Note: the PDK is modified. The flow below ran on ASAP7 with modified .lib files, in which the cells' delays, pin capacitances and power were randomly rescaled. The results are therefore not those of the original ASAP7. The other PDK files (.lef, .gds, wire RC) are unchanged.

### src/rtl/regfile_dump_seq.sv
// ---------------------------------------------------------------------------
// regfile_dump_seq
//
// Sequential read-out engine for the MIPS register file. A start pulse makes
// the block request a pipeline freeze; once the freeze is granted it drives
// the two asynchronous register-file read ports over the register range
// FIRST_REG..LAST_REG, two registers per read, and streams every register
// value out over a valid/ready interface. The block owns the read-port
// address mux for as long as hold_req is high.
//
// Parameters
//   FIRST_REG  first register index dumped (0..31)
//   LAST_REG   last register index dumped (FIRST_REG..31)
//
// Compile-time option
//   REGDUMP_CHECKSUM_EN  when defined, a checksum beat (XOR of every
//                        register beat) follows the last register beat.
//
// Ports
//   clk        in   system clock, rising edge
//   reset      in   asynchronous active-high reset
//   start      in   one-cycle dump request, only sampled while idle
//   hold_req   out  pipeline freeze request / read-port mux select
//   hold_ack   in   pipeline frozen, no register write in flight
//   rd_addr1/2 out  register-file read addresses
//   rd_data1/2 in   register-file read data (combinational from rd_addr*)
//   out_valid  out  beat valid
//   out_ready  in   sink accepts beat
//   out_index  out  register index of the beat
//   out_data   out  register value or checksum
//   out_last   out  final beat of the dump
//   out_sum    out  beat carries the checksum
//   busy       out  engine not idle
//   done       out  one-cycle pulse when the dump completes
// ---------------------------------------------------------------------------
module regfile_dump_seq #(
  parameter int FIRST_REG = 1,
  parameter int LAST_REG  = 31
) (
  input  logic        clk,
  input  logic        reset,
  input  logic        start,
  output logic        hold_req,
  input  logic        hold_ack,
  output logic [4:0]  rd_addr1,
  output logic [4:0]  rd_addr2,
  input  logic [31:0] rd_data1,
  input  logic [31:0] rd_data2,
  output logic        out_valid,
  input  logic        out_ready,
  output logic [4:0]  out_index,
  output logic [31:0] out_data,
  output logic        out_last,
  output logic        out_sum,
  output logic        busy,
  output logic        done
);

  localparam logic [2:0] ST_IDLE     = 3'd0;
  localparam logic [2:0] ST_REQ      = 3'd1;
  localparam logic [2:0] ST_READ     = 3'd2;
  localparam logic [2:0] ST_SEND_A   = 3'd3;
  localparam logic [2:0] ST_SEND_B   = 3'd4;
  localparam logic [2:0] ST_FIN      = 3'd6;
`ifdef REGDUMP_CHECKSUM_EN
  localparam logic [2:0] ST_SEND_SUM = 3'd5;
  // State entered after the last register beat has been accepted.
  localparam logic [2:0] ST_TAIL     = ST_SEND_SUM;
`else
  localparam logic [2:0] ST_TAIL     = ST_FIN;
`endif

  // Index arithmetic is one bit wider than a register index so that
  // idx+1 / idx+2 past 31 compare correctly against LAST_IDX.
  localparam logic [5:0] FIRST_IDX = 6'(FIRST_REG);
  localparam logic [5:0] LAST_IDX  = 6'(LAST_REG);

  logic [2:0]  state_q, state_d;
  logic [5:0]  idx_q, idx_d;
  logic [31:0] buf_a_q, buf_a_d;
  logic [31:0] buf_b_q, buf_b_d;
  logic [4:0]  rd_addr1_q, rd_addr1_d;
  logic [4:0]  rd_addr2_q, rd_addr2_d;

  logic [5:0]  idx_plus1;
  logic [5:0]  idx_plus2;

  assign idx_plus1 = idx_q + 6'd1;
  assign idx_plus2 = idx_q + 6'd2;

  // -------------------------------------------------------------------------
  // Next-state logic
  // -------------------------------------------------------------------------
  always_comb begin
    state_d    = state_q;
    idx_d      = idx_q;
    buf_a_d    = buf_a_q;
    buf_b_d    = buf_b_q;
    rd_addr1_d = rd_addr1_q;
    rd_addr2_d = rd_addr2_q;

    case (state_q)
      ST_IDLE: begin
        if (start) begin
          idx_d   = FIRST_IDX;
          state_d = ST_REQ;
        end
      end

      ST_REQ: begin
        // Addresses are registered on the way into READ so they are already
        // stable for the whole READ cycle.
        if (hold_ack) begin
          rd_addr1_d = idx_q[4:0];
          rd_addr2_d = idx_plus1[4:0];
          state_d    = ST_READ;
        end
      end

      ST_READ: begin
        // Losing the grant here means a write may be in flight; discard the
        // read and try the same pair again after the next grant.
        if (hold_ack) begin
          buf_a_d = rd_data1;
          buf_b_d = rd_data2;
          state_d = ST_SEND_A;
        end else begin
          state_d = ST_REQ;
        end
      end

      ST_SEND_A: begin
        if (out_ready) begin
          state_d = (idx_plus1 <= LAST_IDX) ? ST_SEND_B : ST_TAIL;
        end
      end

      ST_SEND_B: begin
        if (out_ready) begin
          if (idx_plus2 <= LAST_IDX) begin
            idx_d      = idx_plus2;
            rd_addr1_d = idx_plus2[4:0];
            rd_addr2_d = idx_plus2[4:0] + 5'd1;
            state_d    = ST_READ;
          end else begin
            state_d = ST_TAIL;
          end
        end
      end

`ifdef REGDUMP_CHECKSUM_EN
      ST_SEND_SUM: begin
        if (out_ready) begin
          state_d = ST_FIN;
        end
      end
`endif

      ST_FIN: begin
        state_d = ST_IDLE;
      end

      default: begin
        state_d = ST_IDLE;
      end
    endcase
  end

  always_ff @(posedge clk or posedge reset) begin
    if (reset) begin
      state_q    <= ST_IDLE;
      idx_q      <= FIRST_IDX;
      buf_a_q    <= '0;
      buf_b_q    <= '0;
      rd_addr1_q <= '0;
      rd_addr2_q <= '0;
    end else begin
      state_q    <= state_d;
      idx_q      <= idx_d;
      buf_a_q    <= buf_a_d;
      buf_b_q    <= buf_b_d;
      rd_addr1_q <= rd_addr1_d;
      rd_addr2_q <= rd_addr2_d;
    end
  end

`ifdef REGDUMP_CHECKSUM_EN
  // -------------------------------------------------------------------------
  // Running XOR of every accepted register beat
  // -------------------------------------------------------------------------
  logic [31:0] sum_q, sum_d;
  logic        beat_acc;

  assign beat_acc = out_ready && ((state_q == ST_SEND_A) || (state_q == ST_SEND_B));

  always_comb begin
    sum_d = sum_q;
    if ((state_q == ST_IDLE) && start) begin
      sum_d = '0;
    end else if (beat_acc) begin
      sum_d = sum_q ^ out_data;
    end
  end

  always_ff @(posedge clk or posedge reset) begin
    if (reset) begin
      sum_q <= '0;
    end else begin
      sum_q <= sum_d;
    end
  end
`endif

  // -------------------------------------------------------------------------
  // Outputs: decoded from registered state only, so they cannot change while
  // a beat is stalled (state and buffers hold when out_ready is low).
  // -------------------------------------------------------------------------
  always_comb begin
    out_valid = 1'b0;
    out_index = '0;
    out_data  = '0;
    out_last  = 1'b0;
    out_sum   = 1'b0;

    case (state_q)
      ST_SEND_A: begin
        out_valid = 1'b1;
        out_index = idx_q[4:0];
        out_data  = buf_a_q;
`ifndef REGDUMP_CHECKSUM_EN
        out_last  = (idx_plus1 > LAST_IDX);
`endif
      end

      ST_SEND_B: begin
        out_valid = 1'b1;
        out_index = idx_plus1[4:0];
        out_data  = buf_b_q;
`ifndef REGDUMP_CHECKSUM_EN
        out_last  = (idx_plus2 > LAST_IDX);
`endif
      end

`ifdef REGDUMP_CHECKSUM_EN
      ST_SEND_SUM: begin
        out_valid = 1'b1;
        out_index = '0;
        out_data  = sum_q;
        out_last  = 1'b1;
        out_sum   = 1'b1;
      end
`endif

      default: begin
      end
    endcase
  end

  assign busy     = (state_q != ST_IDLE);
  assign hold_req = (state_q != ST_IDLE);
  assign done     = (state_q == ST_FIN);
  assign rd_addr1 = rd_addr1_q;
  assign rd_addr2 = rd_addr2_q;

endmodule

### config.mk
export PLATFORM = asap7
export DESIGN_NAME = regfile_dump_seq
export DESIGN_NICKNAME = d
export VERILOG_FILES = /design/src/rtl/regfile_dump_seq.sv
export SDC_FILE = /design/constraint.sdc
export NUM_CORES = 1
export LEC_CHECK = 0
export BC_NLDM_LIB_FILES = /design/modified/asap7sc7p5t_AO_RVT_FF_nldm_211120.lib /design/modified/asap7sc7p5t_INVBUF_RVT_FF_nldm_220122.lib /design/modified/asap7sc7p5t_OA_RVT_FF_nldm_211120.lib /design/modified/asap7sc7p5t_SIMPLE_RVT_FF_nldm_211120.lib /design/modified/asap7sc7p5t_SEQ_RVT_FF_nldm_220123.lib
export BUFFER_PORTS_ARGS = -buffer_cell BUFx2_ASAP7_75t_R
export CAP_MARGIN = 20
export CORE_UTILIZATION = 45
export CORNER = BC
export CTS_CLUSTER_SIZE = 12
export DETAILED_ROUTE_END_ITERATION = 12
export PLACE_DENSITY = 0.73
export SLEW_MARGIN = 0
export SYNTH_ARGS = -nofsm -noshare
export SYNTH_HDL_FRONTEND = slang
export SYNTH_SLANG_ARGS = --single-unit
### constraint.sdc
# times in ps, capacitances in fF
create_clock -name clk -period 200 [get_ports clk]
set_input_delay 30 -clock clk [delete_from_list [all_inputs] [get_ports clk]]
set_output_delay 30 -clock clk [all_outputs]
set_load 5 [all_outputs]
### asap7_excerpts/config.mk
# Some lines of asap7/config.mk
# A value set with ?= is a default, which the design's own settings replace.
export DONT_USE_CELLS          = *x1p*_ASAP7* *xp*_ASAP7*
export DONT_USE_CELLS          += SDF* ICG*
export IO_PLACER_H             ?= M4
export IO_PLACER_V             ?= M5
export PLACE_DENSITY ?= 0.60
export MIN_ROUTING_LAYER       ?= M2
export MIN_CLK_ROUTING_LAYER   ?= M4
export MAX_ROUTING_LAYER       ?= M7
### asap7_excerpts/tech.lef
# Some lines of asap7/lef/asap7_tech_1x_201209.lef
LAYER M1
  TYPE ROUTING ;
  DIRECTION VERTICAL ;
  PITCH 0.036 ;
  WIDTH 0.018 ;
END M1
LAYER M2
  TYPE ROUTING ;
  DIRECTION HORIZONTAL ;
  WIDTH 0.018 ;
  PITCH 0.045 0.036 ;
END M2
LAYER M3
  TYPE ROUTING ;
  DIRECTION VERTICAL ;
  PITCH 0.036 ;
  WIDTH 0.018 ;
END M3
LAYER M4
  TYPE ROUTING ;
  DIRECTION HORIZONTAL ;
  PITCH 0.048 ;
  WIDTH 0.024 ;
END M4
LAYER M5
  TYPE ROUTING ;
  DIRECTION VERTICAL ;
  PITCH 0.048 ;
  WIDTH 0.024 ;
END M5
LAYER M6
  TYPE ROUTING ;
  DIRECTION HORIZONTAL ;
  PITCH 0.064 ;
  WIDTH 0.032 ;
END M6
LAYER M7
  TYPE ROUTING ;
  DIRECTION VERTICAL ;
  PITCH 0.064 ;
  WIDTH 0.032 ;
  TYPE ROUTING ;
  DIRECTION VERTICAL ;
END M7
# Some lines of asap7/lef/asap7sc7p5t_28_R_1x_220121a.lef
SITE asap7sc7p5t
  CLASS CORE ;
  SIZE 0.054 BY 0.270 ;
END asap7sc7p5t
### asap7_excerpts/setRC.tcl
# Some lines of asap7/setRC.tcl
# Resistance in kohm and capacitance in fF, per um of wire. Final timing uses extracted values instead.
set_layer_rc -layer M2 -resistance 4.62311E-02 -capacitance 1.84542E-01
set_layer_rc -layer M3 -resistance 3.63251E-02 -capacitance 1.53955E-01
set_layer_rc -layer M4 -resistance 2.03083E-02 -capacitance 1.89434E-01
set_layer_rc -layer M5 -resistance 1.93005E-02 -capacitance 1.71593E-01
set_layer_rc -layer M6 -resistance 1.18619E-02 -capacitance 1.76146E-01
set_layer_rc -layer M7 -resistance 1.25311E-02 -capacitance 1.47030E-01
set_wire_rc -signal -resistance 3.23151E-02 -capacitance 1.73323E-01
set_wire_rc -clock -resistance 5.13971E-02 -capacitance 1.44549E-01
### asap7_excerpts/modified/cells.lib
/* modified .lib (not the original values) */
/* Excerpt of the modified library that the flow read. Cells: for some kinds of gate, the type with
   the most instances after synthesis of the first run. Some cells of the worst setup path after
   layout of the first run are included. Delay tables are given for some arcs of that path, cut to
   the rows and columns near its slews and loads. Of an arc's conditions, only those that set its
   delay on the path are kept. Further tables are examples, with their first few index points only.
   Units and nominal conditions, the same in each file, are given once. Other cells, attributes and
   tables are omitted. */
/* /design/modified/asap7sc7p5t_AO_RVT_FF_nldm_211120.lib (modified) */
library (asap7sc7p5t_AO_RVT_FF_nldm_211120) {
  delay_model : table_lookup;
  capacitive_load_unit (1,ff);
  leakage_power_unit : "1pW";
  time_unit : "1ps";
  voltage_unit : "1V";
  input_threshold_pct_fall : 50;
  input_threshold_pct_rise : 50;
  nom_voltage : 0.77;
  output_threshold_pct_fall : 50;
  output_threshold_pct_rise : 50;
  slew_lower_threshold_pct_fall : 10;
  slew_lower_threshold_pct_rise : 10;
  slew_upper_threshold_pct_fall : 90;
  slew_upper_threshold_pct_rise : 90;
  lu_table_template (delay_template_7x7_x1) {
    variable_1 : input_net_transition;
    variable_2 : total_output_net_capacitance;
  }
  cell (AO21x1_ASAP7_75t_R) {
    area : 0.08748;
    leakage_power () {
      value : 49.2091;
    }
    pin (Y) {
      direction : output;
      function : "(A1 * A2) + (B)";
      timing () {
        related_pin : "A1";
        timing_sense : positive_unate;
        timing_type : combinational;
        cell_rise (delay_template_7x7_x1) {
          index_1 ("5, 10");
          index_2 ("0.72, 1.44");
          values ( \
            "7.75246, 9.18263", \
            "8.30447, 9.73696" \
          );
        }
      }
    }
    pin (A1) {
      direction : input;
      capacitance : 0.719209;
    }
    pin (A2) {
      direction : input;
      capacitance : 0.735641;
    }
    pin (B) {
      direction : input;
      capacitance : 0.735977;
    }
  }
}
/* /design/modified/asap7sc7p5t_INVBUF_RVT_FF_nldm_220122.lib (modified) */
library (asap7sc7p5t_INVBUF_RVT_FF_nldm_211120) {
  lu_table_template (delay_template_7x7_x1) {
    variable_1 : input_net_transition;
    variable_2 : total_output_net_capacitance;
  }
  cell (BUFx2_ASAP7_75t_R) {
    area : 0.0729;
    leakage_power () {
      value : 48.708;
    }
    pin (Y) {
      direction : output;
      function : "A";
    }
    pin (A) {
      direction : input;
      capacitance : 0.652057;
    }
  }
  cell (BUFx3_ASAP7_75t_R) {
    area : 0.08748;
    pin (Y) {
      direction : output;
      function : "A";
      timing () {
        related_pin : "A";
        timing_sense : positive_unate;
        timing_type : combinational;
        cell_rise (delay_template_7x7_x1) {
          index_1 ("20, 40");
          index_2 ("1.44, 2.88, 5.76, 11.52");
          values ( \
            "11.2361, 12.4215, 14.48, 18.2175", \
            "13.7719, 15.0012, 17.083, 20.886" \
          );
        }
      }
    }
    pin (A) {
      direction : input;
      capacitance : 0.78367;
    }
  }
  cell (INVx1_ASAP7_75t_R) {
    area : 0.04374;
    leakage_power () {
      value : 14.025;
    }
    pin (Y) {
      direction : output;
      function : "!A";
    }
    pin (A) {
      direction : input;
      capacitance : 0.683716;
    }
  }
  cell (INVx2_ASAP7_75t_R) {
    area : 0.05832;
    pin (Y) {
      direction : output;
      function : "!A";
      timing () {
        related_pin : "A";
        timing_sense : negative_unate;
        timing_type : combinational;
        cell_fall (delay_template_7x7_x1) {
          index_1 ("20, 40, 80");
          index_2 ("1.44, 2.88, 5.76");
          values ( \
            "4.77893, 6.69504, 9.62268", \
            "5.99741, 8.5869, 12.496", \
            "7.4101, 10.8455, 16.0409" \
          );
        }
      }
    }
    pin (A) {
      direction : input;
      capacitance : 1.32045;
    }
  }
}
/* /design/modified/asap7sc7p5t_OA_RVT_FF_nldm_211120.lib (modified) */
library (asap7sc7p5t_OA_RVT_FF_nldm_211120) {
  lu_table_template (delay_template_7x7_x1) {
    variable_1 : input_net_transition;
    variable_2 : total_output_net_capacitance;
  }
  power_lut_template (power_template_7x7_x1) {
    variable_1 : input_transition_time;
    variable_2 : total_output_net_capacitance;
  }
  cell (OA21x2_ASAP7_75t_R) {
    area : 0.10206;
    leakage_power () {
      value : 48.5411;
    }
    pin (Y) {
      direction : output;
      function : "(A1 * B) + (A2 * B)";
      timing () {
        related_pin : "B";
        timing_sense : positive_unate;
        timing_type : combinational;
        when : "(A1 * A2)";
        cell_fall (delay_template_7x7_x1) {
          index_1 ("5, 10");
          index_2 ("1.44, 2.88, 5.76");
          values ( \
            "13.4651, 15.7157, 19.6566", \
            "15.266, 17.4888, 21.4338" \
          );
        }
      }
      internal_power () {
        related_pin : "B";
        when : "(!A1 * A2)";
        rise_power (power_template_7x7_x1) {
          index_1 ("5, 10, 20");
          index_2 ("1.44, 2.88");
          values ( \
            "0.196779, 0.205885", \
            "0.191432, 0.199934", \
            "0.187122, 0.193206" \
          );
        }
      }
    }
    pin (A1) {
      direction : input;
      capacitance : 0.717294;
    }
    pin (A2) {
      direction : input;
      capacitance : 0.752248;
    }
    pin (B) {
      direction : input;
      capacitance : 0.738132;
    }
  }
}
/* /design/modified/asap7sc7p5t_SIMPLE_RVT_FF_nldm_211120.lib (modified) */
library (asap7sc7p5t_SIMPLE_RVT_FF_nldm_250407) {
  lu_table_template (delay_template_7x7) {
    variable_1 : input_net_transition;
    variable_2 : total_output_net_capacitance;
  }
  power_lut_template (power_template_7x7) {
    variable_1 : input_transition_time;
    variable_2 : total_output_net_capacitance;
  }
  cell (AND3x1_ASAP7_75t_R) {
    area : 0.08748;
    cell_leakage_power : 28.3722;
    leakage_power () {
      value : 28.3722;
    }
    pin (Y) {
      direction : output;
      function : "(A * B * C)";
      timing () {
        related_pin : "A";
        timing_sense : positive_unate;
        timing_type : combinational;
        cell_rise (delay_template_7x7) {
          index_1 ("5, 10, 20");
          index_2 ("0.72, 1.44, 2.88");
          values ( \
            "12.1861, 14.1667, 17.5486", \
            "13.1577, 15.1272, 18.5039", \
            "15.0834, 17.0633, 20.4506" \
          );
        }
      }
    }
    pin (A) {
      direction : input;
      capacitance : 0.58799;
    }
    pin (B) {
      direction : input;
      capacitance : 0.551202;
    }
    pin (C) {
      direction : input;
      capacitance : 0.580875;
    }
  }
  cell (NAND2x1_ASAP7_75t_R) {
    area : 0.08748;
    cell_leakage_power : 44.5439;
    leakage_power () {
      value : 44.5439;
    }
    pin (Y) {
      direction : output;
      function : "(!A) + (!B)";
      timing () {
        related_pin : "A";
        timing_sense : negative_unate;
        timing_type : combinational;
        cell_rise (delay_template_7x7) {
          index_1 ("5, 10");
          index_2 ("0.72, 1.44");
          values ( \
            "6.20395, 7.80576", \
            "7.51518, 9.12656" \
          );
        }
      }
      internal_power () {
        related_pin : "B";
        rise_power (power_template_7x7) {
          index_1 ("5, 10, 20");
          index_2 ("0.72, 1.44");
          values ( \
            "0.243452, 0.266172", \
            "0.222043, 0.241755", \
            "0.214474, 0.226266" \
          );
        }
      }
    }
    pin (A) {
      direction : input;
      capacitance : 1.17609;
    }
    pin (B) {
      direction : input;
      capacitance : 1.1778;
    }
  }
  cell (NOR2x1_ASAP7_75t_R) {
    area : 0.08748;
    cell_leakage_power : 29.3587;
    leakage_power () {
      value : 29.3587;
    }
    pin (Y) {
      direction : output;
      function : "(!A * !B)";
      timing () {
        related_pin : "A";
        timing_sense : negative_unate;
        timing_type : combinational;
        cell_rise (delay_template_7x7) {
          index_1 ("5, 10");
          index_2 ("0.72, 1.44, 2.88");
          values ( \
            "5.01103, 6.40619, 9.13493", \
            "5.91112, 7.35081, 10.0932" \
          );
        }
      }
    }
    pin (A) {
      direction : input;
      capacitance : 1.30733;
    }
    pin (B) {
      direction : input;
      capacitance : 1.32503;
    }
  }
  cell (OR3x1_ASAP7_75t_R) {
    area : 0.08748;
    cell_leakage_power : 62.6138;
    leakage_power () {
      value : 62.6138;
    }
    pin (Y) {
      direction : output;
      function : "(A) + (B) + (C)";
    }
    pin (A) {
      direction : input;
      capacitance : 0.804045;
    }
    pin (B) {
      direction : input;
      capacitance : 0.75422;
    }
    pin (C) {
      direction : input;
      capacitance : 0.79491;
    }
  }
  cell (OR3x2_ASAP7_75t_R) {
    area : 0.10206;
    pin (Y) {
      direction : output;
      function : "(A) + (B) + (C)";
      timing () {
        related_pin : "C";
        timing_sense : positive_unate;
        timing_type : combinational;
        cell_fall (delay_template_7x7) {
          index_1 ("5, 10");
          index_2 ("5.76, 11.52");
          values ( \
            "29.5023, 36.7991", \
            "30.3202, 37.6184" \
          );
        }
      }
    }
    pin (A) {
      direction : input;
      capacitance : 0.805122;
    }
    pin (B) {
      direction : input;
      capacitance : 0.754155;
    }
    pin (C) {
      direction : input;
      capacitance : 0.791392;
    }
  }
  cell (TIEHIx1_ASAP7_75t_R) {
    area : 0.04374;
    cell_leakage_power : 0.735119;
    leakage_power () {
      value : 0.735119;
    }
    pin (H) {
      direction : output;
      function : "1";
    }
  }
  cell (XNOR2x2_ASAP7_75t_R) {
    area : 0.16038;
    cell_leakage_power : 61.746;
    leakage_power () {
      value : 61.746;
    }
    pin (Y) {
      direction : output;
      function : "(A * B) + (!A * !B)";
      timing () {
        related_pin : "A";
        timing_sense : non_unate;
        timing_type : combinational;
        cell_rise (delay_template_7x7) {
          index_1 ("5, 10");
          index_2 ("1.44, 2.88, 5.76");
          values ( \
            "14.9294, 16.5619, 19.4929", \
            "15.7613, 17.3977, 20.3257" \
          );
        }
      }
    }
    pin (A) {
      direction : input;
      capacitance : 1.4502;
    }
    pin (B) {
      direction : input;
      capacitance : 1.35922;
    }
  }
}
/* /design/modified/asap7sc7p5t_SEQ_RVT_FF_nldm_220123.lib (modified) */
library (asap7sc7p5t_SEQ_RVT_FF_nldm_220123) {
  lu_table_template (delay_template_7x7) {
    variable_1 : input_net_transition;
    variable_2 : total_output_net_capacitance;
  }
  power_lut_template (passive_power_template_7x1) {
    variable_1 : input_transition_time;
  }
  cell (DFFASRHQNx1_ASAP7_75t_R) {
    area : 0.37908;
    leakage_power () {
      value : 167.79;
    }
    pin (QN) {
      direction : output;
      function : "IQN";
      timing () {
        related_pin : "CLK";
        timing_sense : non_unate;
        timing_type : rising_edge;
        cell_rise (delay_template_7x7) {
          index_1 ("10, 20");
          index_2 ("1.44, 2.88");
          values ( \
            "39.9009, 45.4417", \
            "42.4737, 48.014" \
          );
        }
      }
    }
    pin (CLK) {
      direction : input;
      capacitance : 0.659129;
      internal_power () {
        when : "(!D * !RESETN * !SETN * !QN)";
        rise_power (passive_power_template_7x1) {
          index_1 ("5, 10");
          values ( \
            "0.237495, 0.234059" \
          );
        }
      }
    }
    pin (D) {
      direction : input;
      capacitance : 0.816692;
    }
    pin (RESETN) {
      direction : input;
      capacitance : 1.05181;
    }
    pin (SETN) {
      direction : input;
      capacitance : 1.52544;
    }
    ff (IQN,IQNN) {
      clear : "!SETN";
      clocked_on : "CLK";
      next_state : "!D";
      preset : "!RESETN";
    }
  }
}
# results with the modified .lib
======== Cells and area after synthesis of the first run, for the excerpt's cell types ========
instances and area
  library cell      count  area (um2)
  DFFASRHQNx1       83     31.464
  OA21x2            77     7.859
  NAND2x1           76     6.648
  BUFx2             28     2.041
  INVx1             20     0.875
  AO21x1            13     1.137
  OR3x1             9      0.787
  XNOR2x2           8      1.283
  AND3x1            7      0.612
  NOR2x1            5      0.437
  BUFx3             4      0.350
  TIEHIx1           1      0.044
  other types (20)  76     10.206
  all cells         407    63.744

======== Cell delays on the worst setup path of the routed design of the first run ========
Loads are pin plus wire capacitance. Wire resistance can move a delay away from a plain table lookup.
start of the path
  path kind ............................... register to output
  launch clock arrival .................... 34.6 ps
arc by arc
  library cell  arc        transitions   wire delay to the input (ps)  input slew (ps)  fanout  output load (fF)  arc delay (ps)  output arrival (ps)
  DFFASRHQNx1   CLK -> QN  rise -> rise  0.0                           15.5             2       2.33              44.7            79.2
  INVx2         A -> Y     rise -> fall  0.2                           23.1             2       2.30              6.1             85.5
  OR3x2         C -> Y     fall -> fall  0.2                           7.8              4       6.40              30.5            116.3
  BUFx3         A -> Y     fall -> fall  0.4                           21.6             3       3.00              13.3            130.0
  OA21x2        B -> Y     fall -> fall  0.2                           6.4              1       1.37              13.8            144.0
  OAI22x1       B1 -> Y    fall -> rise  0.1                           8.6              1       1.51              12.9            157.0
  BUFx3         A -> Y     rise -> rise  0.3                           20.1             1       5.15              13.9            171.2
end of the path
  data arrival time ....................... 171.6 ps
  required time ........................... 170.0 ps
  setup slack ............................. -1.6 ps

# results with the modified .lib
==> results.json, run 1 <==
{
  "violations": "setup timing",
  "hold_viol_final": 0,
  "cts_tree": "built",
  "startpoint_type": "flip-flop",
  "path_delay_family": "flip-flops",
  "ys.flop_type": "DFFASRHQNx1",
  "period_needed_ps": 202,
  "seq_area_frac_synth_pct": 49.4,
  "worst_pin_slew_ps": 84.3,
  "synth_xor_area_share_pct": 2.54,
  "htree_levels": 3,
  "ys_types": 32,
  "io_pins": 122,
  "ys_async_sr_fraction_pct": 100,
  "p_leak_nw": 26.7,
  "synth_top_area_share_pct": 49.4,
  "status": "complete, but fails checks",
  "reg2reg_setup_slack_ps": 6,
  "drive_above_1_share_pct": 45.1,
  "worst_ep_arrival_time_ps": 172,
  "final_core_util_pct": 59.8,
  "synth_comb_area_leader": "compound AO/OA/AOI/OAI gates",
  "coreArea_sq_um": 137,
  "start_util_pct": 46.4,
  "hpwlAfterDp_microns": 1000,
  "path_clk_slew_ps": 16,
  "path_cells": "INVx2 -> OR3x2 -> BUFx3 -> OA21x2 -> OAI22x1 -> BUFx3",
  "via_per_inst": 6.58,
  "yosys_warnings": 1,
  "report.power.total_w": 0.00346,
  "first_pass_iters": 4,
  "synth_common_cells": "DFFASRHQNx1 (83), OA21x2 (77), NAND2x1 (76)",
  "clk_latency_ps": 35,
  "synthAdderAreaFrac_pct": 0,
  "worst_hold_slack_ps": 3.03,
  "port_buffers": 120,
  "die_area_sq_um": 193,
  "worstSetupEndpointType": "primary output",
  "slew_headroom_pct": 73.7,
  "hold_path.class": "primary input to flip-flop",
  "synth_compound_area_share_pct": 26.1,
  "place_congestion": 0.537,
  "peakVddDrop_mv": 11.1,
  "grt_overflow": 0,
  "synth.avg_cell_area_sq_um": 0.157,
  "drt-total-wl_microns": 1370,
  "max_freq_ghz": 4.96,
  "synth_area_sq_um": 63.7,
  "cpMostUsedCell": "BUFx3",
  "placement.cell_area_sq_um": 78.3,
  "maxSlewViolCount": 0,
  "critPathBufInv": 3,
  "crit_required_ps": 170,
  "setup_tns_ps": -2.03,
  "ys_seq_elements": 83,
  "grt_pass1_wl_microns": 2220,
  "grtUsageTotal_pct": 8.84,
  "via_count": 4722,
  "grt_start_max_net_pins": 37,
  "yosysMostFrequentCell": "DFFASRHQNx1",
  "grt_pass1_vias": 4562,
  "syn2layout_area_growth_pct": 28.9,
  "skew_ps": 2.28,
  "final_cell_area_sq_um": 82.2,
  "die_x_microns": 13.9,
  "timing.final.ws_setup_ps": -1.58,
  "p_per_area_mw_per_mm2": 42100,
  "ant_nets": 0,
  "synth_top_cell_by_area": "DFFASRHQNx1",
  "cts_root_buf": "BUFx4",
  "rsz0062_at_grt": "yes",
  "antenna_cells": 0,
  "setup_viol_count_final": 2,
  "cp_max_fo": 4,
  "clk_path_buf_depth": 2,
  "syn_inst": 407,
  "fp.dieH_microns": 13.9,
  "wl_per_cell_microns": 1.91,
  "maxCapViolCount": 0,
  "synth_simple_gate_area_share_pct": 16.1,
  "nets": 697,
  "rows": 43,
  "fin_crit_sh_pct": 101,
  "cts_buffers": 9,
  "drtIter0Drc": 119,
  "cts_sinks": 83,
  "slowest_stage": "DFFASRHQNx1",
  "drcViolationCount": 0,
  "cp_slowest_stage_delay_ps": 45,
  "synth.area.top_cells": "DFFASRHQNx1 (49%), OA21x2 (12%), NAND2x1 (10%)",
  "critical_path_class": "flip-flop to primary output"
}
==> worst reg2reg max path: cells and delay by family (launching register included) <==
family / cells / stage delay [ps]
buffers and inverters: 6 / 70
DFF: 1 / 39
and+or+nand+nor: 2 / 55
AOI/OAI and AO/OA: 1 / 18
==> registers in the layout (all words and copies together), names as in the netlist <==
| name | count |
|---|---|
| buf_a_q | 32 |
| buf_b_q | 32 |
| idx_q | 6 |
| rd_addr1 | 5 |
| rd_addr2 | 5 |
| state_q | 3 |
==> path summary, 6_finish.rpt <==
path                                                end  cells after the start                     from
worst max-delay path                       out_index[2]                      6   state_q[2]$_DFFE_PP0P_
worst min-delay path               idx_q[0]$_DFFE_PP1P_                      2                    start
worst max register to register  buf_b_q[16]$_DFFE_PP0P_                      9   state_q[0]$_DFFE_PP0P_
worst min register to register  rd_addr1[1]$_DFFE_PP0P_                      2  rd_addr1[1]$_DFFE_PP0P_
max in group asynchronous        buf_b_q[6]$_DFFE_PP0P_                      3                    reset
min in group asynchronous        buf_b_q[1]$_DFFE_PP0P_                      2                    reset
==> power by group <==
group	leakage [nW]	internal, W	switching [W]
Sequential	8.87	0.000726	0.000261
Combinational	17.3	0.000924	0.00115
Clock	0.531	0.000132	0.000267
==> cell type report <==
cell class / count / area, sq um
tap: 86 / 2.51
clock buffer: 9 / 0.919
fill: 707 / 55.1
timing repair buffer: 163 / 13.6
sequential: 83 / 31.5
inverter: 20 / 0.904
multi-input combinational: 267 / 28.6
tie: 84 / 3.67
clock inverter: 6 / 0.481
==> layer usage <==
layer  up-vias  global-route usage [%]  wire (microns)
M4          75                    3.22             155
M1        1738                       -               -
M6           0                       0               0
M3         323                    16.3             640
M2        2586                    20.6             502
M7           -                       0               0
M5           0                    3.81              71
==> layout by cell type (no fill, tap or decap), drive strengths merged, types with 2 or more instances in the layout <==
cell type  count
NOR2           5
AND4           2
TIEHI         83
OAI21          7
OAI22         39
DFFASRHQN     83
OR3            9
OR2            2
INV           26
AND2           6
NAND2         77
XNOR2          9
OA211          3
OR4            2
AO21          13
AOI21          4
BUF          172
AND3           7
OA21          77
==> cells by family (layout without fill, tap and decap cells) <==
| family | after synthesis | count (layout) |
|---|---|---|
| compound gates | 145 | 145 |
| simple gates | 112 | 112 |
| flops | 83 | 83 |
| buf+inv | 55 | 198 |
| xor+xnor | 10 | 10 |
| other cells | 2 | 84 |
==> stage by stage <==
| step | std cells | setup WS [ps] |
|---|---|---|
| after global placement | 683 | 15.8 |
| final | 718 | -1.58 |
| after CTS | 716 | -0.777 |
| after detailed placement | 683 | 17.6 |
| after global routing | 718 | -5.50 |
| after floorplan | 489 | 2.50 |
==> repair_timing <==
action                     4_1_cts  5_1_grt
gates cloned                     1        0
setup endpoints to repair       39       39
setup buffers                   17        2
hold buffers                     0        0
resized for setup               15       18
pin swaps                        5        9
Note: power is estimated with default switching activity, not from simulation.
==> run 2: changes to the inputs <==
--- a/config.mk
+++ b/config.mk
@@ -12,7 +12,9 @@
 export CORNER = BC
 export CTS_CLUSTER_SIZE = 12
 export DETAILED_ROUTE_END_ITERATION = 12
-export PLACE_DENSITY = 0.73
+export PLACE_DENSITY = 0.72
+export RECOVER_POWER = 50
+export SKIP_LAST_GASP = 1
 export SLEW_MARGIN = 0
 export SYNTH_ARGS = -nofsm -noshare
 export SYNTH_HDL_FRONTEND = slang
# results with the modified .lib
==> run 2 against run 1 <==
Compared with the run above: sequential power barely moved; combinational power about the same; fmax is 1.0% lower; first-iteration DRC count decreased by 46%; critical path depth fell by 2; power shrank 0.94%; via count shrank 1.2%; the run still ends with setup timing unresolved; critical path type unchanged; final cell count decreased by 0.84%; sequential cell count is the same.
==> results.json, run 2 (synthesis results as in run 1) <==
{
  "syn2layout_area_growth_pct": 28.0,
  "grt_pass1_vias": 4477,
  "ant_nets": 0,
  "grt_overflow": 0,
  "period_needed_ps": 204,
  "htree_levels": 3,
  "io_pins": 122,
  "cts_sinks": 83,
  "worst_pin_slew_ps": 207,
  "nets": 693,
  "reg2reg_setup_slack_ps": 6,
  "fin_crit_sh_pct": 102,
  "combPwrFrac_pct": 59.7,
  "worstSetupEndpointType": "primary output",
  "rsz0062_at_grt": "yes",
  "grtUsageTotal_pct": 8.63,
  "maxSlewViolCount": 0,
  "drtIter0Drc": 64,
  "peakVddDrop_mv": 11.5,
  "cts_tree": "built",
  "grt_pass1_wl_microns": 2150,
  "hold_buffers": 0,
  "internal_power_w": 0.00180,
  "ff2ff_path_depth": 7,
  "first_pass_iters": 2,
  "wl_per_cell_microns": 1.87,
  "reg_top3": "buf_a_q: 32 flops, buf_b_q: 32 flops, idx_q: 6 flops",
  "path_clk_slew_ps": 15,
  "die_area_sq_um": 193,
  "setup_viol_count_final": 12,
  "final_common_cell": "BUFx2",
  "die_x_microns": 13.9,
  "report.power.total_w": 0.00343,
  "wl_m3_microns": 636,
  "violations": "setup timing",
  "p_leak_nw": 26.3,
  "worst_ep_arrival_time_ps": 174,
  "p_sw_w": 0.00163,
  "via_count": 4667,
  "hpwlAfterDp_microns": 1000,
  "startpoint_type": "flip-flop",
  "clock_power_share_pct": 11.5,
  "min_path_cells": 2,
  "fill_cells": 736,
  "p_per_area_mw_per_mm2": 42000,
  "m2_length_microns": 494,
  "drive_above_1_share_pct": 44.4,
  "timing.final.ws_setup_ps": -3.62,
  "fp.dieH_microns": 13.9,
  "crit_required_ps": 170,
  "port_buffers": 120,
  "max_freq_ghz": 4.91,
  "grt_start_max_net_pins": 36,
  "maxCapViolCount": 0,
  "start_util_pct": 46.4,
  "switching_share_pct": 47.6,
  "placement.cell_area_sq_um": 78.8,
  "critical_path_class": "flip-flop to primary output",
  "layout_common_cells": "BUFx2 (107), DFFASRHQNx1 (83), TIEHIx1 (83)",
  "cts_root_buf": "BUFx4",
  "p_seq_share_pct": 28.8,
  "hold_path.class": "primary input to flip-flop",
  "clk_path_buf_depth": 2,
  "final_cell_area_sq_um": 81.6,
  "cp_max_fo": 15,
  "skew_ps": 2.27,
  "rows": 43,
  "coreArea_sq_um": 137,
  "via_per_inst": 6.55,
  "final_core_util_pct": 59.4,
  "place_congestion": 0.537,
  "slew_headroom_pct": 35.2,
  "cts_buffers": 9,
  "antenna_cells": 0,
  "drcViolationCount": 0,
  "pre_cts_slack_ps": 19.0,
  "m4_length_microns": 140,
  "drt-total-wl_microns": 1330,
  "status": "complete, but fails checks",
  "hold_viol_final": 0,
  "clk_latency_ps": 35
}
run 2: cell count changes in the layout (fill, tap and decap cells not counted), sizes merged:
cell,before,now
BUF,172,171
INV,26,21
run 2: worst max-delay path, stage by stage (launching register included):
cell	delay (ps)
DFFASRHQNx1	49
OR3x2	35
BUFx6f	16
OAI22x1	16
BUFx2	16
run 2: layout make-up:
| cell class | instances | area [sq um] | area share [%] |
|---|---|---|---|
| clock buffers | 12 | 1.22 | 1.50 |
| flip-flops and latches | 83 | 31.5 | 38.6 |
| well taps | 86 | 2.51 | 3.07 |
| tie cells | 84 | 3.67 | 4.50 |
| inverters | 20 | 0.889 | 1.09 |
| multi-input cells | 267 | 28.6 | 35.1 |
| repair buffers | 159 | 13.1 | 16.1 |
| clock inverters | 1 | 0.0583 | 0.0715 |
run 2: power by group through the flow:
stage	sequential (W)	combinational, W	clock [W]
floorplan	0.000972	0.00159	0
global placement	0.00100	0.00194	0
detailed placement	0.00100	0.00196	0
CTS	0.000986	0.00202	0.000398
global route	0.00100	0.00213	0.000417
finish	0.000986	0.00205	0.000394
run 2: per-stage QoR:
step | setup TNS [ps] | hold slack [ps] | std cells
6_report | -22.0 | 3.79 | 712
5_1_grt | -234 | 2.00 | 712
4_1_cts | -99.8 | 2.73 | 710
3_5_place_dp | 0 | 38.8 | 688
3_3_place_gp | 0 | 38.6 | 688
2_1_floorplan | 0 | 29.0 | 489
run 2: layer usage:
layer	global-route usage (%)	up-vias	part of all wire [%]
M2	19.3	2580	37
M6	0	0	0
M5	3.68	0	4.4
M7	0	-	0
M4	3.82	70	11
M1	-	1729	-
M3	16.0	288	48
run 2: what timing repair did:
action                                  CTS  global route
setup buffers                             9             2
gates resized for setup                  10            21
endpoints found under the setup margin   39            38
pin swaps                                 2             3
run 2: path summary, 6_finish.rpt:
path	end	startpoint
min reg2reg	rd_addr1[1]$_DFFE_PP0P_	rd_addr1[1]$_DFFE_PP0P_
max in group asynchronous	buf_b_q[30]$_DFFE_PP0P_	reset
max reg2reg	buf_b_q[14]$_DFFE_PP0P_	state_q[2]$_DFFE_PP0P_
max	out_data[13]	state_q[1]$_DFFE_PP0P_
min	idx_q[0]$_DFFE_PP1P_	start
min in group asynchronous	idx_q[3]$_DFFE_PP0P_	reset
==> run 3: changes to the inputs <==
==> constraint.sdc (replaced) <==
# times in ps, capacitances in fF
create_clock -name clk -period 200 [get_ports clk]
set_input_delay 60 -clock clk [delete_from_list [all_inputs] [get_ports clk]]
set_output_delay 60 -clock clk [all_outputs]
set_load 5 [all_outputs]
# results with the modified .lib
==> run 3 against run 2 <==
Compared with the run above: the flow still finishes with violations (setup timing); first-iteration DRC count grew 86%; fmax shrank 12%; sequential power grew 1%; non-clock buffer count grew 13; core utilization grew 2.2 points; design area grew 3.6%; critical path depth grew 1; routed wire length grew 2.9%; critical path type unchanged; critical endpoint is now out_data[24].
==> results.json, run 3 (synthesis results as in run 1) <==
{
  "p_per_area_mw_per_mm2": 42900,
  "grt_pass1_vias": 4577,
  "drcViolationCount": 0,
  "r2r_end": "buf_b_q[21]$_DFFE_PP0P_",
  "pre_cts_slack_ps": -2.46,
  "hold_viol_final": 0,
  "place_congestion": 0.548,
  "cts_sinks": 83,
  "maxSlewViolCount": 0,
  "cp.depth": 5,
  "htree_levels": 3,
  "final_common_cell": "BUFx2",
  "critical_path_class": "flip-flop to primary output",
  "cts_tree": "built",
  "timing.final.ws_setup_ps": -31.6,
  "topRoutingLayerUsed": "M5",
  "ant_nets": 0,
  "m2_length_microns": 511,
  "coreArea_sq_um": 137,
  "wl_per_cell_microns": 1.88,
  "hold-path-endpoint": "idx_q[0]$_DFFE_PP1P_",
  "die_x_microns": 13.9,
  "setup_viol_count_final": 40,
  "clk_path_buf_depth": 2,
  "violations": "setup timing",
  "m4_length_microns": 162,
  "startpoint_type": "flip-flop",
  "placement.cell_area_sq_um": 79.7,
  "clk_latency_ps": 36,
  "drive_above_1_share_pct": 46.3,
  "path_clk_slew_ps": 17,
  "hold_buffers": 0,
  "die_area_sq_um": 193,
  "rows": 43,
  "hold_path.class": "primary input to flip-flop",
  "slowest_stage": "DFFASRHQNx1",
  "layout_common_cells": "BUFx2 (90), DFFASRHQNx1 (83), TIEHIx1 (83)",
  "wl_m3_microns": 630,
  "final_cell_area_sq_um": 84.5,
  "peakVddDrop_mv": 11.9,
  "drt-total-wl_microns": 1370,
  "first_pass_iters": 4,
  "maxCapViolCount": 0,
  "reg_top3": "buf_a_q: 32 flops, buf_b_q: 32 flops, idx_q: 6 flops",
  "antenna_cells": 0,
  "r2r-start": "state_q[1]$_DFFE_PP0P_",
  "nets": 707,
  "cpMostUsedCell": "BUFx6f",
  "grt_start_max_net_pins": 34,
  "hp-start": "start",
  "cts_buffers": 9,
  "slew_headroom_pct": 43.9,
  "path_delay_family": "flip-flops",
  "cp_max_fo": 8,
  "path_cells": "OR3x2 -> BUFx6f -> BUFx6f -> OAI22x1 -> BUFx3",
  "via_count": 4730,
  "critPathBufInv": 3,
  "status": "complete, but fails checks",
  "crit_required_ps": 140,
  "reg2reg_setup_slack_ps": 5,
  "grt_overflow": 0,
  "max_freq_ghz": 4.32,
  "io_pins": 122,
  "fp.dieH_microns": 13.9,
  "period_needed_ps": 232,
  "cts_root_buf": "BUFx4",
  "grt_pass1_wl_microns": 2170,
  "ff2ff_path_depth": 9,
  "worst_ep_arrival_time_ps": 172,
  "skew_ps": 2.60,
  "hpwlAfterDp_microns": 1020,
  "cp_slowest_stage_delay_ps": 49,
  "start_util_pct": 46.4,
  "syn2layout_area_growth_pct": 32.6,
  "worst_pin_slew_ps": 180,
  "port_buffers": 120,
  "fin_crit_sh_pct": 116,
  "via_per_inst": 6.49,
  "min_path_cells": 2,
  "worstSetupEndpointType": "primary output",
  "rsz0062_at_grt": "yes",
  "p_leak_nw": 28.4,
  "grtUsageTotal_pct": 8.69,
  "drtIter0Drc": 119
}
-- run 3: cell types whose count changed in the layout (fill, tap and decap cells not counted), moves of 3 or more --
cell / previous run / this run
BUFx2: 107 / 90
NAND2x2: 2 / 5
INVx3: 0 / 3
BUFx3: 38 / 56
BUFx10: 0 / 3
BUFx6f: 12 / 16
BUFx4f: 1 / 5
-- run 3: layout make-up --
class / count / area [sq um]
Fill cell: 734 / 52.8
Sequential cell: 83 / 31.5
Multi-Input combinational cell: 268 / 29.0
Timing Repair Buffer: 172 / 15.2
Tie cell: 84 / 3.67
Tap cell: 86 / 2.51
Clock buffer: 9 / 0.919
Inverter: 20 / 0.919
Clock inverter: 7 / 0.846
-- run 3: timing repair --
| action | CTS | global route |
|---|---|---|
| setup buffers | 8 | 5 |
| endpoints found under the setup margin | 42 | 54 |
| gates cloned | 2 | 4 |
| pin swaps | 8 | 14 |
| resized for setup | 36 | 21 |
| hold endpoints to repair | 0 | 0 |
-- run 3: stage by stage --
stage / hold slack (ps) / setup TNS (ps) / std cells / total power, W / util [%]
2_1_floorplan: 40.0 / -180 / 489 / 0.00258 / -
3_3_place_gp: 38.6 / -1.25 / 694 / 0.00298 / 58.0
3_5_place_dp: 38.7 / -7.92 / 694 / 0.00300 / 58.0
4_1_cts: 31.2 / -1294 / 720 / 0.00353 / 60.5
5_1_grt: 30.0 / -1336 / 729 / 0.00374 / 61.6
6_report: 32.0 / -1127 / 729 / 0.00362 / 61.6
-- run 3: power breakdown --
group / internal [W] / switching, W / total (W)
sequential: 0.000726 / 0.000270 / 0.000996
combinational: 0.00103 / 0.00118 / 0.00221
clock: 0.000138 / 0.000284 / 0.000422
total: 0.00189 / 0.00173 / 0.00362
-- run 3: layer usage --
| layer | track usage [%] | up-vias |
|---|---|---|
| M5 | 3.85 | 0 |
| M2 | 20.1 | 2541 |
| M4 | 3.63 | 68 |
| M3 | 15.7 | 361 |
| M7 | 0 | - |
| M6 | 0 | 0 |
| M1 | - | 1760 |
-- run 3: worst max-delay path by stage --
stage	startpoint	to	slack, ps
3_3_place_gp	state_q[0]$_DFFE_PP0P_	out_data[2]	-1
6_report	state_q[0]$_DFFE_PP0P_	out_data[24]	-32
4_1_cts	state_q[0]$_DFFE_PP0P_	out_data[5]	-34
5_1_grt	idx_q[3]$_DFFE_PP0P_	out_last	-37
3_5_place_dp	state_q[0]$_DFFE_PP0P_	out_data[2]	-2
2_1_floorplan	state_q[2]$_DFFE_PP0P_	out_data[13]	-9
